## config.mk

```make
export PLATFORM = ihp-sg13g2
export DESIGN_NAME = vram_cmd_ctrl_flat
export DESIGN_NICKNAME = d
export VERILOG_FILES = /design/src/rtl/vram_cmd_if.sv /design/src/rtl/vram_cmd_ctrl.sv /design/src/flat_wrapper.sv
export SDC_FILE = /design/constraint.sdc
export NUM_CORES = 1
export LEC_CHECK = 0
export BUFFER_PORTS_ARGS = -buffer_cell sg13g2_buf_4
export CORE_AREA = 25 25 147 162
export DETAILED_ROUTE_END_ITERATION = 8
export DIE_AREA = 0 0 172 187
export PLACE_DENSITY = 0.79
export SYNTH_ARGS = -nofsm -noshare
export SYNTH_HDL_FRONTEND = slang
export SYNTH_SLANG_ARGS = --single-unit
```

## constraint.sdc

```tcl
create_clock -name clk -period 2.7 [get_ports clk]
set_input_delay 0.54 -clock clk [delete_from_list [all_inputs] [get_ports clk]]
set_output_delay 0.54 -clock clk [all_outputs]
set_load 0.02 [all_outputs]
```

## src/rtl/vram_cmd_if.sv

```systemverilog
// Byte-stream input and VRAM write-port bundle for vram_cmd_ctrl.
// master = the controller, slave = the UART/VRAM side that drives the bytes.
interface vram_cmd_if #(
  parameter int ADDR_W = 15,
  parameter int DATA_W = 6
);
  logic [7:0]        byte_in;
  logic              byte_valid;
  logic              byte_ack;
  logic              vblank;
  logic              vram_we;
  logic [ADDR_W-1:0] vram_addr;
  logic [DATA_W-1:0] vram_wdata;
  logic              busy;
  logic              cmd_err;

  modport master (
    input  byte_in, byte_valid, vblank,
    output byte_ack, vram_we, vram_addr, vram_wdata, busy, cmd_err
  );

  modport slave (
    output byte_in, byte_valid, vblank,
    input  byte_ack, vram_we, vram_addr, vram_wdata, busy, cmd_err
  );
endinterface

```

## src/rtl/vram_cmd_ctrl.sv

```systemverilog
// Byte-protocol command sequencer driving the VRAM write port (SET_ADDR, WRITE, FILL, CLEAR).
// Optional VBLANK_GATE_EN: writes and DATA-byte consumption only while vblank is high.
module vram_cmd_ctrl #(
  parameter int ADDR_W = 15,
  parameter int DATA_W = 6,
  parameter int DEPTH  = 30000
) (
  input  logic       clk,
  input  logic       rst,
  vram_cmd_if.master bus
);

  typedef enum logic [3:0] {
    IDLE, ADDR_HI, ADDR_LO, LEN_HI, LEN_LO, FILL_VAL, DATA, FILL_RUN, CLEAR_RUN
  } state_e;

  localparam logic [ADDR_W-1:0] LAST_ADDR = ADDR_W'(DEPTH - 1);
  localparam logic [15:0]       CLEAR_LEN = 16'(DEPTH);

  state_e            state_q, state_d;
  logic [ADDR_W-1:0] ptr_q, ptr_d;
  logic [15:0]       len_q, len_d;
  logic [7:0]        hi_q, hi_d;
  logic [DATA_W-1:0] val_q, val_d;
  logic              is_fill_q, is_fill_d;
  logic              ack_q, ack_d;
  logic              err_q, err_d;
  logic              we_q, we_d;
  logic [ADDR_W-1:0] addr_q, addr_d;
  logic [DATA_W-1:0] wdata_q, wdata_d;

  logic              byte_avail, wr_ok, consume;
  logic [ADDR_W-1:0] ptr_inc, set_val;
  logic [15:0]       len_full;

  // A byte acked last cycle is still on byte_in; it must not be taken again.
  assign byte_avail = bus.byte_valid & ~ack_q;
  assign ptr_inc    = (ptr_q == LAST_ADDR) ? '0 : ptr_q + 1'b1;
  assign set_val    = ADDR_W'({hi_q, bus.byte_in});
  assign len_full   = {len_q[15:8], bus.byte_in};

`ifdef VBLANK_GATE_EN
  assign wr_ok = bus.vblank;
`else
  logic unused_vblank;
  assign unused_vblank = bus.vblank;
  assign wr_ok         = 1'b1;
`endif

  // NOTE: state flops use non-blocking assignments so every flop samples pre-edge values.
  always_ff @(posedge clk or posedge rst) begin
    if (rst) begin
      state_q   <= IDLE;
      ptr_q     <= '0;
      len_q     <= '0;
      hi_q      <= '0;
      val_q     <= '0;
      is_fill_q <= 1'b0;
      ack_q     <= 1'b0;
      err_q     <= 1'b0;
      we_q      <= 1'b0;
      addr_q    <= '0;
      wdata_q   <= '0;
    end else begin
      state_q   <= state_d;
      ptr_q     <= ptr_d;
      len_q     <= len_d;
      hi_q      <= hi_d;
      val_q     <= val_d;
      is_fill_q <= is_fill_d;
      ack_q     <= ack_d;
      err_q     <= err_d;
      we_q      <= we_d;
      addr_q    <= addr_d;
      wdata_q   <= wdata_d;
    end
  end

  // NOTE: every comb output gets a default first, so no path can infer a latch.
  always_comb begin
    state_d   = state_q;
    ptr_d     = ptr_q;
    len_d     = len_q;
    hi_d      = hi_q;
    val_d     = val_q;
    is_fill_d = is_fill_q;
    addr_d    = addr_q;
    wdata_d   = wdata_q;
    consume   = 1'b0;
    err_d     = 1'b0;
    we_d      = 1'b0;

    case (state_q)
      IDLE: if (byte_avail) begin
        consume = 1'b1;
        case (bus.byte_in)
          8'h01: state_d = ADDR_HI;
          8'h02: begin state_d = LEN_HI; is_fill_d = 1'b0; end
          8'h03: begin state_d = LEN_HI; is_fill_d = 1'b1; end
          8'h04: begin
            state_d = CLEAR_RUN;
            ptr_d   = '0;
            len_d   = CLEAR_LEN;
            val_d   = '0;
          end
          default: err_d = 1'b1;
        endcase
      end
      ADDR_HI: if (byte_avail) begin
        consume = 1'b1;
        hi_d    = bus.byte_in;
        state_d = ADDR_LO;
      end
      ADDR_LO: if (byte_avail) begin
        consume = 1'b1;
        state_d = IDLE;
        if (set_val > LAST_ADDR) begin
          ptr_d = '0;
          err_d = 1'b1;
        end else begin
          ptr_d = set_val;
        end
      end
      LEN_HI: if (byte_avail) begin
        consume = 1'b1;
        len_d   = {bus.byte_in, 8'h00};
        state_d = LEN_LO;
      end
      LEN_LO: if (byte_avail) begin
        consume = 1'b1;
        len_d   = len_full;
        if (is_fill_q)          state_d = FILL_VAL;
        else if (len_full == 0) state_d = IDLE;
        else                    state_d = DATA;
      end
      FILL_VAL: if (byte_avail) begin
        consume = 1'b1;
        val_d   = bus.byte_in[DATA_W-1:0];
        state_d = (len_q == 0) ? IDLE : FILL_RUN;
      end
      // Run states linger one cycle at len 0 so the last registered write is seen outside IDLE.
      DATA: begin
        if (len_q == 0) begin
          state_d = IDLE;
        end else if (byte_avail && wr_ok) begin
          consume = 1'b1;
          we_d    = 1'b1;
          addr_d  = ptr_q;
          wdata_d = bus.byte_in[DATA_W-1:0];
          ptr_d   = ptr_inc;
          len_d   = len_q - 1'b1;
        end
      end
      FILL_RUN, CLEAR_RUN: begin
        if (len_q == 0) begin
          state_d = IDLE;
        end else if (wr_ok) begin
          we_d    = 1'b1;
          addr_d  = ptr_q;
          wdata_d = val_q;
          ptr_d   = ptr_inc;
          len_d   = len_q - 1'b1;
        end
      end
      default: state_d = IDLE;
    endcase

    ack_d = consume;
  end

  always_comb begin
    bus.byte_ack   = ack_q;
    bus.cmd_err    = err_q;
    bus.vram_we    = we_q;
    bus.vram_addr  = addr_q;
    bus.vram_wdata = wdata_q;
    bus.busy       = (state_q != IDLE);
  end

endmodule
```

## src/flat_wrapper.sv

```systemverilog
// flat-port wrapper written by rule: the top's interface ports become plain ports
module vram_cmd_ctrl_flat 
#(
  parameter int ADDR_W = 15,
  parameter int DATA_W = 6,
  parameter int DEPTH  = 30000
)
  (clk, rst, bus_byte_in, bus_byte_valid, bus_vblank, bus_byte_ack, bus_vram_we, bus_vram_addr, bus_vram_wdata, bus_busy, bus_cmd_err);
  vram_cmd_if #(.ADDR_W(ADDR_W), .DATA_W(DATA_W)) bus_i ();
  input  logic clk;
  input  logic rst;
  input wire logic [$bits(bus_i.byte_in)-1:0] bus_byte_in;
  input wire logic [$bits(bus_i.byte_valid)-1:0] bus_byte_valid;
  input wire logic [$bits(bus_i.vblank)-1:0] bus_vblank;
  output wire logic [$bits(bus_i.byte_ack)-1:0] bus_byte_ack;
  output wire logic [$bits(bus_i.vram_we)-1:0] bus_vram_we;
  output wire logic [$bits(bus_i.vram_addr)-1:0] bus_vram_addr;
  output wire logic [$bits(bus_i.vram_wdata)-1:0] bus_vram_wdata;
  output wire logic [$bits(bus_i.busy)-1:0] bus_busy;
  output wire logic [$bits(bus_i.cmd_err)-1:0] bus_cmd_err;
  assign bus_i.byte_in = bus_byte_in;
  assign bus_i.byte_valid = bus_byte_valid;
  assign bus_i.vblank = bus_vblank;
  assign bus_byte_ack = bus_i.byte_ack;
  assign bus_vram_we = bus_i.vram_we;
  assign bus_vram_addr = bus_i.vram_addr;
  assign bus_vram_wdata = bus_i.vram_wdata;
  assign bus_busy = bus_i.busy;
  assign bus_cmd_err = bus_i.cmd_err;
  vram_cmd_ctrl #(.ADDR_W(ADDR_W), .DATA_W(DATA_W), .DEPTH(DEPTH)) u_core (.clk(clk), .rst(rst), .bus(bus_i));
endmodule
```

## ihp-sg13g2_excerpts/config.mk

```make
# Excerpt of ihp-sg13g2/config.mk
# A value set with ?= is a default, which the design's own settings replace.
export DONT_USE_CELLS += \
sg13g2_lgcp_1 \
sg13g2_sighold \
sg13g2_slgcp_1 \
sg13g2_dfrbp_2
export MIN_ROUTING_LAYER    ?= Metal2
export MAX_ROUTING_LAYER    ?= Metal5
```

## ihp-sg13g2_excerpts/tech.lef

```lef
# Excerpt of ihp-sg13g2/lef/sg13g2_tech.lef
LAYER Metal2
  TYPE ROUTING ;
  DIRECTION VERTICAL ;
  PITCH 0.48 ;
  WIDTH 0.20 ;
END Metal2
LAYER Metal3
  TYPE ROUTING ;
  DIRECTION HORIZONTAL ;
  PITCH 0.42 ;
  WIDTH 0.20 ;
END Metal3
LAYER Metal4
  TYPE ROUTING ;
  DIRECTION VERTICAL ;
  PITCH 0.48 ;
  WIDTH 0.20 ;
END Metal4
LAYER Metal5
  TYPE ROUTING ;
  DIRECTION HORIZONTAL ;
  PITCH 0.42 ;
  WIDTH 0.20 ;
END Metal5
# Excerpt of ihp-sg13g2/lef/sg13g2_stdcell.lef
SITE CoreSite
  CLASS CORE ;
  SIZE 0.48 BY 3.78 ;
END CoreSite
```

## ihp-sg13g2_excerpts/setRC.tcl

```tcl
# Excerpt of ihp-sg13g2/setRC.tcl
# Resistance in kohm and capacitance in pF, per um of wire. Final timing uses extracted values instead.
set_layer_rc -layer Metal2 -resistance 2.53519E-03 -capacitance 1.69121E-04
set_layer_rc -layer Metal3 -resistance 1.54329E-03 -capacitance 1.82832E-04
set_layer_rc -layer Metal4 -resistance 6.31424E-04 -capacitance 1.66454E-04
set_layer_rc -layer Metal5 -resistance 6.84051E-04 -capacitance 8.57431E-05
set_wire_rc -signal -resistance 2.07259E-03 -capacitance 1.73072E-04
set_wire_rc -clock -resistance 2.48603E-03 -capacitance 1.44812E-04
```

## ihp-sg13g2_excerpts/cells.lib

```liberty
/* Excerpt of the cell library that the flow read, with its values unchanged. It holds, for a
   selection of cell families, the type with the most instances after synthesis of run 1. It also
   covers part of the worst setup path after layout of run 1. Some of that path's arcs have their
   delay table, with only the index points near the path's slews and loads. The other tables are
   samples, cut to their first index points. Everything else is left out. */
/* ihp-sg13g2/lib/sg13g2_stdcell_typ_1p20V_25C.lib */
library (sg13g2_stdcell_typ_1p20V_25C) {
  delay_model : table_lookup;
  capacitive_load_unit (1,pf);
  leakage_power_unit : "1pW";
  time_unit : "1ns";
  voltage_unit : "1V";
  input_threshold_pct_fall : 50;
  input_threshold_pct_rise : 50;
  nom_temperature : 25;
  nom_voltage : 1.2;
  output_threshold_pct_fall : 50;
  output_threshold_pct_rise : 50;
  slew_lower_threshold_pct_fall : 20;
  slew_lower_threshold_pct_rise : 20;
  slew_upper_threshold_pct_fall : 80;
  slew_upper_threshold_pct_rise : 80;
  operating_conditions (sg13g2_stdcell_typ_1p20V_25C) {
    process : 1;
    temperature : 25;
    voltage : 1.2;
  }
  power_lut_template (POWER_7x7ds1) {
    variable_1 : input_transition_time;
    variable_2 : total_output_net_capacitance;
  }
  lu_table_template (TIMING_DELAY_7x7ds1) {
    variable_1 : input_net_transition;
    variable_2 : total_output_net_capacitance;
  }
  power_lut_template (passive_POWER_7x1ds1) {
    variable_1 : input_transition_time;
  }
  cell (sg13g2_buf_4) {
    area : 14.5152;
    pin (X) {
      direction : "output";
      function : "A";
      max_capacitance : 1.2;
      timing () {
        related_pin : "A";
        timing_sense : positive_unate;
        timing_type : combinational;
        cell_fall (TIMING_DELAY_7x7ds1) {
          index_1 ("0.0186, 0.0966, 0.174");
          index_2 ("0.001, 0.0936");
          values ( \
            "0.0624446, 0.126646", \
            "0.0998451, 0.165055", \
            "0.124525, 0.191821" \
          );
        }
      }
    }
    pin (A) {
      direction : "input";
      capacitance : 0.00370215;
      rise_capacitance : 0.0038592;
      fall_capacitance : 0.00354511;
    }
  }
  cell (sg13g2_dfrbpq_1) {
    area : 48.9888;
    cell_leakage_power : 510.516;
    pin (Q) {
      direction : "output";
      function : "IQ";
      max_capacitance : 0.3;
    }
    pin (CLK) {
      direction : "input";
      capacitance : 0.00276968;
      rise_capacitance : 0.00296935;
      fall_capacitance : 0.00253673;
      internal_power () {
        rise_power (passive_POWER_7x1ds1) {
          index_1 ("0.0186, 0.0966, 0.174");
          values ( \
            "0.0110468, 0.0106605, 0.0106869" \
          );
        }
      }
    }
    pin (D) {
      direction : "input";
      capacitance : 0.00141962;
      rise_capacitance : 0.00140953;
      fall_capacitance : 0.00142972;
    }
    pin (RESET_B) {
      direction : "input";
      capacitance : 0.00508666;
      rise_capacitance : 0.00509659;
      fall_capacitance : 0.00507838;
    }
    ff (IQ,IQN) {
      clear : "RESET_B'";
      clocked_on : "CLK";
      next_state : "D";
    }
  }
  cell (sg13g2_inv_1) {
    area : 5.4432;
    cell_leakage_power : 63.0032;
    pin (Y) {
      direction : "output";
      function : "!(A)";
      max_capacitance : 0.3;
      timing () {
        related_pin : "A";
        timing_sense : negative_unate;
        timing_type : combinational;
        cell_fall (TIMING_DELAY_7x7ds1) {
          index_1 ("0.174, 0.3294, 0.6408");
          index_2 ("0.001, 0.0234, 0.039");
          values ( \
            "0.0504068, 0.151895, 0.196172", \
            "0.0639681, 0.20284, 0.259958", \
            "0.0825663, 0.278092, 0.355484" \
          );
        }
      }
    }
    pin (A) {
      direction : "input";
      capacitance : 0.00286745;
      rise_capacitance : 0.0029192;
      fall_capacitance : 0.00281571;
    }
  }
  cell (sg13g2_nand2_1) {
    area : 7.2576;
    cell_leakage_power : 81.2456;
    pin (Y) {
      direction : "output";
      function : "!(A*B)";
      max_capacitance : 0.3;
    }
    pin (A) {
      direction : "input";
      capacitance : 0.00288593;
      rise_capacitance : 0.00292764;
      fall_capacitance : 0.00284422;
    }
    pin (B) {
      direction : "input";
      capacitance : 0.00297812;
      rise_capacitance : 0.00309603;
      fall_capacitance : 0.0028602;
    }
  }
  cell (sg13g2_nor2_1) {
    area : 7.2576;
    cell_leakage_power : 82.9235;
    pin (Y) {
      direction : "output";
      function : "!(A+B)";
      max_capacitance : 0.3;
    }
    pin (A) {
      direction : "input";
      capacitance : 0.00304068;
      rise_capacitance : 0.00301218;
      fall_capacitance : 0.00306918;
    }
    pin (B) {
      direction : "input";
      capacitance : 0.00291906;
      rise_capacitance : 0.00299277;
      fall_capacitance : 0.00284534;
    }
  }
  cell (sg13g2_nor2_2) {
    area : 10.8864;
    pin (Y) {
      direction : "output";
      function : "!(A+B)";
      max_capacitance : 0.3;
      timing () {
        related_pin : "A";
        timing_sense : negative_unate;
        timing_type : combinational;
        cell_rise (TIMING_DELAY_7x7ds1) {
          index_1 ("0.0186, 0.0966, 0.174");
          index_2 ("0.0234, 0.039, 0.0648");
          values ( \
            "0.106203, 0.15156, 0.226241", \
            "0.136898, 0.183051, 0.258155", \
            "0.16073, 0.209575, 0.286174" \
          );
        }
      }
    }
    pin (A) {
      direction : "input";
      capacitance : 0.00580332;
      rise_capacitance : 0.0057576;
      fall_capacitance : 0.00584904;
    }
    pin (B) {
      direction : "input";
      capacitance : 0.00560432;
      rise_capacitance : 0.00575112;
      fall_capacitance : 0.00545751;
    }
  }
  cell (sg13g2_o21ai_1) {
    area : 9.072;
    cell_leakage_power : 126.64;
    pin (Y) {
      direction : "output";
      function : "!((A1+A2)*B1)";
      max_capacitance : 0.3;
      internal_power () {
        related_pin : "B1";
        rise_power (POWER_7x7ds1) {
          index_1 ("0.0186, 0.0966");
          index_2 ("0.001, 0.0234");
          values ( \
            "0.00172614, 0.00224959", \
            "0.00156982, 0.00200902" \
          );
        }
      }
    }
    pin (A1) {
      direction : "input";
      capacitance : 0.00337155;
      rise_capacitance : 0.00346418;
      fall_capacitance : 0.00327892;
    }
    pin (A2) {
      direction : "input";
      capacitance : 0.0033406;
      rise_capacitance : 0.00352754;
      fall_capacitance : 0.00315366;
    }
    pin (B1) {
      direction : "input";
      capacitance : 0.00320963;
      rise_capacitance : 0.00329962;
      fall_capacitance : 0.00311964;
    }
  }
  cell (sg13g2_or2_1) {
    area : 9.072;
    pin (X) {
      direction : "output";
      function : "(A+B)";
      max_capacitance : 0.3;
      timing () {
        related_pin : "A";
        timing_sense : positive_unate;
        timing_type : combinational;
        cell_fall (TIMING_DELAY_7x7ds1) {
          index_1 ("0.0966, 0.174");
          index_2 ("0.0234, 0.039, 0.0648");
          values ( \
            "0.187558, 0.223618, 0.281505", \
            "0.209748, 0.246085, 0.304107" \
          );
        }
      }
    }
    pin (A) {
      direction : "input";
      capacitance : 0.00246875;
      rise_capacitance : 0.0024593;
      fall_capacitance : 0.00247819;
    }
    pin (B) {
      direction : "input";
      capacitance : 0.00229712;
      rise_capacitance : 0.00234896;
      fall_capacitance : 0.00224527;
    }
  }
}
```

# Use of the excerpt's cells after synthesis of run 1
# synth_cells_by_type
cell,count,total_area_um2
o21ai_1,86,780.2
dfrbpq_1,73,3576.2
nand2_1,49,355.6
nor2_1,41,297.6
inv_1,40,217.7
or2_1,14,127.0
buf_4,11,159.7
nor2_2,1,10.9
types not in the excerpt (25),224,2473.7
all cells,539,7998.6

# Worst setup path after layout of run 1, arc by arc
# Extracted parasitics: loads include the wires, and delays are computed at the effective capacitance, not at the whole load.
# layout_path_start
path_type,flip-flop to output port
launch_clock_arrival_ns,0.3348
# layout_path_arcs
cell,arc,edge_in_out,wire_delay_in_ns,input_transition_ns,fanout,load_cap_pF,cell_delay_ns
dfrbpq_1,CLK -> Q,rise -> fall,0.0000,0.0328,5,0.0246,0.2184
buf_1,A -> X,fall -> fall,0.0005,0.0814,8,0.0423,0.1772
or2_1,A -> X,fall -> fall,0.0010,0.1360,7,0.0394,0.2356
nor2_2,A -> Y,fall -> rise,0.0004,0.1317,8,0.0445,0.2110
inv_1,A -> Y,rise -> fall,0.0006,0.1993,3,0.0125,0.1079
buf_4,A -> X,fall -> fall,0.0001,0.0797,1,0.0243,0.1080
# layout_capture
t_arrival_ns,1.3960
t_required_ns,2.1600
setup_slack_ns,0.7640

==> flow_summary.yaml, run 1 <==
critical_path:
  worstPathMaxFanout: 8
  crit_arrival_ps: 1400
  rr_worst_depth: 8
  cp_slowest_stage_delay_ps: 240
  rr_startpoint: "u_core.state_q[2]"
  cp_cell_sequence: "buf_1 -> or2_1 -> nor2_2 -> inv_1 -> buf_4"
  endpoint_kind: "primary output"
  reg2reg_to: "u_core.ptr_q[8]"
  critPathKind: "register to primary output"
  worst_ep_required_time_ps: 2160
  crit_family: "simple AND/OR/NAND/NOR gates"
  cpMaxStageDelayCell: "or2_1"
  cp_num_buf_inv: 3
  rrSetupSlack_ps: 790
  crit_path_start_kind: "register"
power_and_ir_drop:
  intPower_mw: 3.15
  p_comb_share_pct: 36.0
  p_leak_nw: 509
  pwr_density_cell_mw_per_mm2: 541
  net-switching-power_mw: 1.55
  swShare_pct: 33.0
  peakVddDrop_mv: 4.80
  clockPowerShare_pct: 16.0
  p_seq_share_pct: 48.0
synth:
  yosys_warnings: 1
  synthTopCellsByArea: "dfrbpq_1 45%, o21ai_1 9.8%, nand2_1 4.4%, a22oi_1 4.1%, a21o_1 4.0%"
  synth_common_cells: "86 x o21ai_1, 73 x dfrbpq_1, 49 x nand2_1, 41 x nor2_1, 40 x inv_1"
  syn_nets: 551
  yosys.area.top_type: "dfrbpq_1"
  yosysMostFrequentCell: "o21ai_1"
  synth_cells: 539
  avgSynthCellArea_um2: 14.8
  ys_seq_elements: 73
  netlist_area_mm2: 0.00800
  synth-seq-area-share_pct: 44.7
  synth_cell_types: 33
  netlist.area_leader.share_pct: 44.7
  synth_ff_type: "dfrbpq_1"
timing:
  final-hold-violation-count: 0
  worstMarginPinSlew_ps: 572
  fmax_mhz: 517
  rsz0062_at_grt: "false"
  fanout_violations: 1
  slew-limit-headroom_pct: 77.2
  whs_ps: 286
  fin_skew_ps: 4.35
  tns_ps: 0
  min_period_ps: 1940
  slew_viol_final: 0
  setup_violations: 0
  finalCritPeriodShare_pct: 71.7
placed_design:
  gp_congestion: 0.501
  place_area_mm2: 0.00827
  io_buffers: 35
  dp_hpwl_mm: 12.3
detailed_routing:
  dr_wl_metal4_um: 970
  drc: 0
  wirelength_mm: 15.7
  top_layer: "Metal5"
  ant_nets: 0
  wl_per_cell_um: 26.2
  viasPerCell: 6.86
  drt-metal2-wl_mm: 8.07
  dr.pass1.iters: 4
  drtIter0Drc: 331
  vias: 4107
  wl_metal3_mm: 6.62
clocking:
  hold_buffers: 0
  post-cts-setup-buffers: 0
  cts_tree: "done"
  ctsResizeCount: 0
  cts_buffer_depth: 2
  clk_latency_ps: 340
  path_clk_slew_ps: 30
  cts_made_buffers: 17
  cts-root-buf: "buf_4"
  clock_sinks: 73
  htree_num_levels: 4
layout:
  fillCellCount: 903
  multi_input_area_mm2: 0.00362
  nets: 606
  final_area_mm2: 0.00870
  regArea_mm2: 0.00358
  finalCoreUtilization_pct: 54.1
  drive_gt1_share_pct: 10.2
  num_antenna_cells: 0
  synthToLayoutAreaGrowth_pct: 8.73
floorplan:
  fp.dieH_um: 187
  start_util_pct: 49.8
  pin_count: 37
  nWellTaps: 0
  core-area_mm2: 0.0161
  rows: 35
  fp.dieArea_mm2: 0.0322
  die_w_um: 172
worst_hold_path:
  min_path_cells: 2
  min_to: "u_core.bus.vram_wdata[2]"
  hold_start: "u_core.bus.vram_wdata[2]"
  hp-class: "register to register"
grt:
  grt_pass1_vias: 4001
  grt_pass1_wl_mm: 25.6
  grt_overflow: 0
  grt_start_max_net_pins: 17
  track_usage_pct: 6.91
  antenna_found_initial: 0
status:
  status: "complete, but fails checks"
  violations: "max-fanout violations"
flow_run:
  maxCapViolations: 0
power by group through the flow:
stage / Clock (mW) / Combinational [mW] / Sequential, mW
5_1_grt: 0.815 / 1.89 / 2.29
3_3_place_gp: 0 / 1.61 / 2.26
6_report: 0.751 / 1.70 / 2.26
4_1_cts: 0.769 / 1.68 / 2.26
3_5_place_dp: 0 / 1.67 / 2.27
2_1_floorplan: 0 / 1.31 / 2.27
registers in the layout, indices dropped and copies added, names as in the netlist:
name                   count
u_core.is_fill_q           1
u_core.ptr_q              15
u_core.bus.cmd_err         1
u_core.state_q             4
u_core.len_q              16
u_core.val_q               6
u_core.hi_q                7
u_core.bus.vram_wdata      6
u_core.bus.vram_addr      15
u_core.bus.byte_ack        1
u_core.bus.vram_we         1
cell usage in the layout (no fill, tap or decap), drive strengths merged:
master,n
nand3,17
or2,16
buf,99
nand4,8
or4,4
nor2b,13
xnor2,1
inv,48
a21oi,30
a21o,25
o21ai,86
and3,2
nand2,49
and2,3
dfrbpq,73
nor4,8
nor2,42
a22oi,30
a221oi,5
nand2b,9
mux2,7
nor3,18
nand3b,4
or3,2
worst max path at each step:
stage / from / end / cells after the start
final: u_core.state_q[0] / bus_busy / 5
after floorplan: rst / u_core.bus.byte_ack / 1
after CTS: u_core.state_q[0] / bus_busy / 5
after global placement: bus_byte_in[5] / u_core.ptr_q[8] / 8
after global routing: u_core.state_q[0] / u_core.len_q[2] / 8
after detailed placement: bus_byte_in[5] / u_core.ptr_q[8] / 8
area by class of cell:
cell class	count	area share, %
inverters	41	2.59
flip-flops and latches	73	41.1
multi-input cells	379	41.6
clock buffers	17	4.51
repair buffers	82	9.78
clock inverters	7	0.438
metal layers:
layer   GRT usage [%]  up-vias
Metal1              -     2049
Metal2           18.1     1866
Metal3           10.2      188
Metal4          0.212        4
Metal5              0        -
metrics by stage:
| stage | cells | setup WS [ps] | power, mW |
|---|---|---|---|
| final | 599 | 764 | 4.71 |
| after global routing | 599 | 678 | 5.00 |
| after CTS | 599 | 791 | 4.71 |
| after detailed placement | 575 | 460 | 3.94 |
| after global placement | 575 | 502 | 3.87 |
| after floorplan | 539 | 681 | 3.58 |
worst reg2reg max path, delay by kind of cell (launching register included):
| family | cells | stage delay (ps) |
|---|---|---|
| flip-flops | 1 | 240 |
| AO/OA/AOI/OAI | 2 | 420 |
| AND/OR/NAND/NOR | 4 | 750 |
| buffers and inverters | 2 | 370 |
cell families (layout without fill, tap and decap cells):
kind of cell,Yosys count,count (layout),synth area share (%)
AND/OR/NAND/NOR,195,195,21.3
AO/OA/AOI/OAI,176,176,22.1
buffers and inverters,87,147,10.1
flip-flops,73,73,44.7
multiplexers,7,7,1.59
XOR/XNOR,1,1,0.181
Power figures use the tool's default switching activity.
==> run 2: changes to the inputs <==
- ABC_AREA: not set -> 1
- CORE_AREA: 25 25 147 162 -> 25 25 144 158
- DIE_AREA: 0 0 172 187 -> 0 0 169 183
- clock period: 2.7 -> 1.8 ns (I/O delays scaled with it)
==> flow_summary.yaml, run 2 <==
status:
  status: "complete, but fails checks"
  violations: "max-fanout violations"
detailed_routing:
  viasPerCell: 6.20
  vias: 3922
  wl_per_cell_um: 22.9
  drtIter0Drc: 247
  drc: 0
  ant_nets: 0
  wirelength_mm: 14.5
  dr.pass1.iters: 4
floorplan:
  start_util_pct: 49.5
  fp.dieArea_mm2: 0.0309
  die_w_um: 169
  core-area_mm2: 0.0152
  fp.dieH_um: 183
  rows: 34
  pin_count: 37
  nWellTaps: 0
clocking:
  htree_num_levels: 4
  clk_latency_ps: 330
  cts_tree: "done"
  path_clk_slew_ps: 30
  cts-root-buf: "buf_4"
  clock_sinks: 73
  cts_buffer_depth: 2
  cts_made_buffers: 17
  hold_buffers: 0
power_and_ir_drop:
  p_seq_share_pct: 47.0
  clockPowerShare_pct: 15.2
  peakVddDrop_mv: 16.1
  intPower_mw: 4.89
  p_comb_share_pct: 37.8
  net-switching-power_mw: 2.45
  pwr_density_cell_mw_per_mm2: 852
  p_total_mw: 7.34
  p_leak_nw: 467
  swShare_pct: 33.4
synth:
  netlist_area_mm2: 0.00755
  yosys.area.top_type: "dfrbpq_1"
  synth_cell_types: 27
  synth-seq-area-share_pct: 47.4
  syn_nets: 552
  synth.mux.area_fraction_pct: 0.721
  avgSynthCellArea_um2: 14.0
  yosysMostFrequentCell: "nand2_1"
  ys_seq_elements: 73
  yosys_warnings: 1
  synth_compound_area_share_pct: 12.9
  synth_comb_area_leader: "simple AND/OR/NAND/NOR gates"
  synth_cells: 540
  netlist.area_leader.share_pct: 47.4
  synthTopCellsByArea: "dfrbpq_1 47%, nand2_1 13%, o21ai_1 9.5%, nand3_1 5.7%, inv_1 4.5%"
  synthXorXnorAreaFrac_pct: 0.769
  synthSimpleGateAreaFrac_pct: 29.3
  synth_ff_type: "dfrbpq_1"
  synth_common_cells: "140 x nand2_1, 79 x o21ai_1, 73 x dfrbpq_1, 63 x inv_1, 47 x nand3_1"
placed_design:
  place_inst: 609
  dp_hpwl_mm: 11.5
  io_buffers: 35
  dp_worst_setup_slack_ps: 6.49
  place_area_mm2: 0.00816
  gp_congestion: 0.508
critical_path:
  rrSetupSlack_ps: 160
  worstPathMaxFanout: 5
  endpoint_kind: "register"
  crit_path_start_kind: "register"
  crit_arrival_ps: 1860
  rr_worst_depth: 11
  reg2reg_to: "u_core.ptr_q[13]"
  rr_startpoint: "u_core.ptr_q[1]"
  worst_ep_required_time_ps: 2020
  critPathKind: "register to register"
worst_hold_path:
  hp-class: "primary input to asynchronous set/reset pin"
layout:
  synthToLayoutAreaGrowth_pct: 14.1
  num_antenna_cells: 0
  drive_gt1_share_pct: 13.7
  final_area_mm2: 0.00861
  mostFrequentLayoutCell: "nand2_1"
  nets: 640
  top_register: "u_core.len_q"
  final_cell_mix: "140 x nand2_1, 79 x o21ai_1, 73 x dfrbpq_1, 69 x inv_1, 47 x nand3_1"
  largest_register_ffs: 16
  finalCoreUtilization_pct: 56.5
  finalNonFillerCells: 633
timing:
  rsz0062_at_grt: "false"
  tns_ps: 0
  fmax_mhz: 610
  setup_violations: 0
  slew-limit-headroom_pct: 88.9
  whs_ps: 265
  finalCritPeriodShare_pct: 91.0
  fin_skew_ps: 6.05
  fanout_violations: 1
  final-hold-violation-count: 0
  worstMarginPinSlew_ps: 278
  setup_ws_ps: 161
  min_period_ps: 1640
  slew_viol_final: 0
grt:
  track_usage_pct: 6.55
  antenna_found_initial: 0
  grt_pass1_wl_mm: 23.5
  grt_overflow: 0
  grt_start_max_net_pins: 17
  grt_pass1_vias: 3749
flow_run:
  maxCapViolations: 0
run 2: cell types whose count changed after synthesis, sizes merged, moves of 6 or more:
cell,previous run,this run
a21oi,30,20
nor2b,13,6
nand2,49,145
nand3,17,47
inv,41,65
a21o,25,0
nor2,42,48
nor3,18,12
or2,16,0
o21ai,86,79
buf,46,18
a22oi,30,7
run 2: layout make-up:
class                   instances  area [um^2]
fillers                       829         6630
multi-input cells             384         3310
clock inverters                 7         38.1
repair buffers                 87          940
clock buffers                  17          392
inverters                      65          359
flip-flops and latches         73         3580
run 2: what timing repair did:
action / in CTS / in global routing
setup buffers: 0 / 0
resized for setup: 0 / 4
endpoints found under the setup margin: 0 / 40
run 2: worst max-delay path: stages, from the launching register on:
cell and delay [ps]:
dfrbpq_1 240, nand3_1 170, nor3_2 150, nand3_1 160
nor3_2 160, nand4_1 250, nor2_2 140, nand2_1 70
nand2_1 50, nand2_2 60, nand2_1 40, nand2_1 40
run 2: cell families (layout without fill, tap and decap cells):
group / Yosys count / in the layout
AO/OA/AOI/OAI: 106 / 106
XOR/XNOR: 4 / 4
buffers and inverters: 83 / 176
flip-flops: 73 / 73
multiplexers: 3 / 3
AND/OR/NAND/NOR: 271 / 271
run 2: layer usage:
metal	vias up	global-route usage, %	wire [um]
Metal4	4	0.290	1080
Metal2	1760	17.7	7620
Metal1	2001	-	-
Metal5	-	0	41
Metal3	157	9.19	5740
run 2: worst max-delay path by stage:
stage,start,end,cells past startpoint
2_1_floorplan,u_core.len_q[0],u_core.bus.vram_addr[14],10
3_3_place_gp,bus_byte_in[7],u_core.ptr_q[13],12
3_5_place_dp,bus_byte_in[7],u_core.ptr_q[13],12
4_1_cts,u_core.state_q[2],u_core.ptr_q[0],14
5_1_grt,u_core.state_q[2],u_core.ptr_q[4],16
6_report,u_core.ptr_q[1],u_core.ptr_q[13],11
run 2: power groups by stage:
| stage | Sequential, mW | Combinational [mW] | Clock (mW) |
|---|---|---|---|
| after floorplan | 3.48 | 2.05 | 0 |
| after global placement | 3.45 | 2.66 | 0 |
| after detailed placement | 3.47 | 2.74 | 0 |
| after CTS | 3.45 | 2.77 | 1.14 |
| after global routing | 3.51 | 3.13 | 1.21 |
| final | 3.45 | 2.78 | 1.12 |
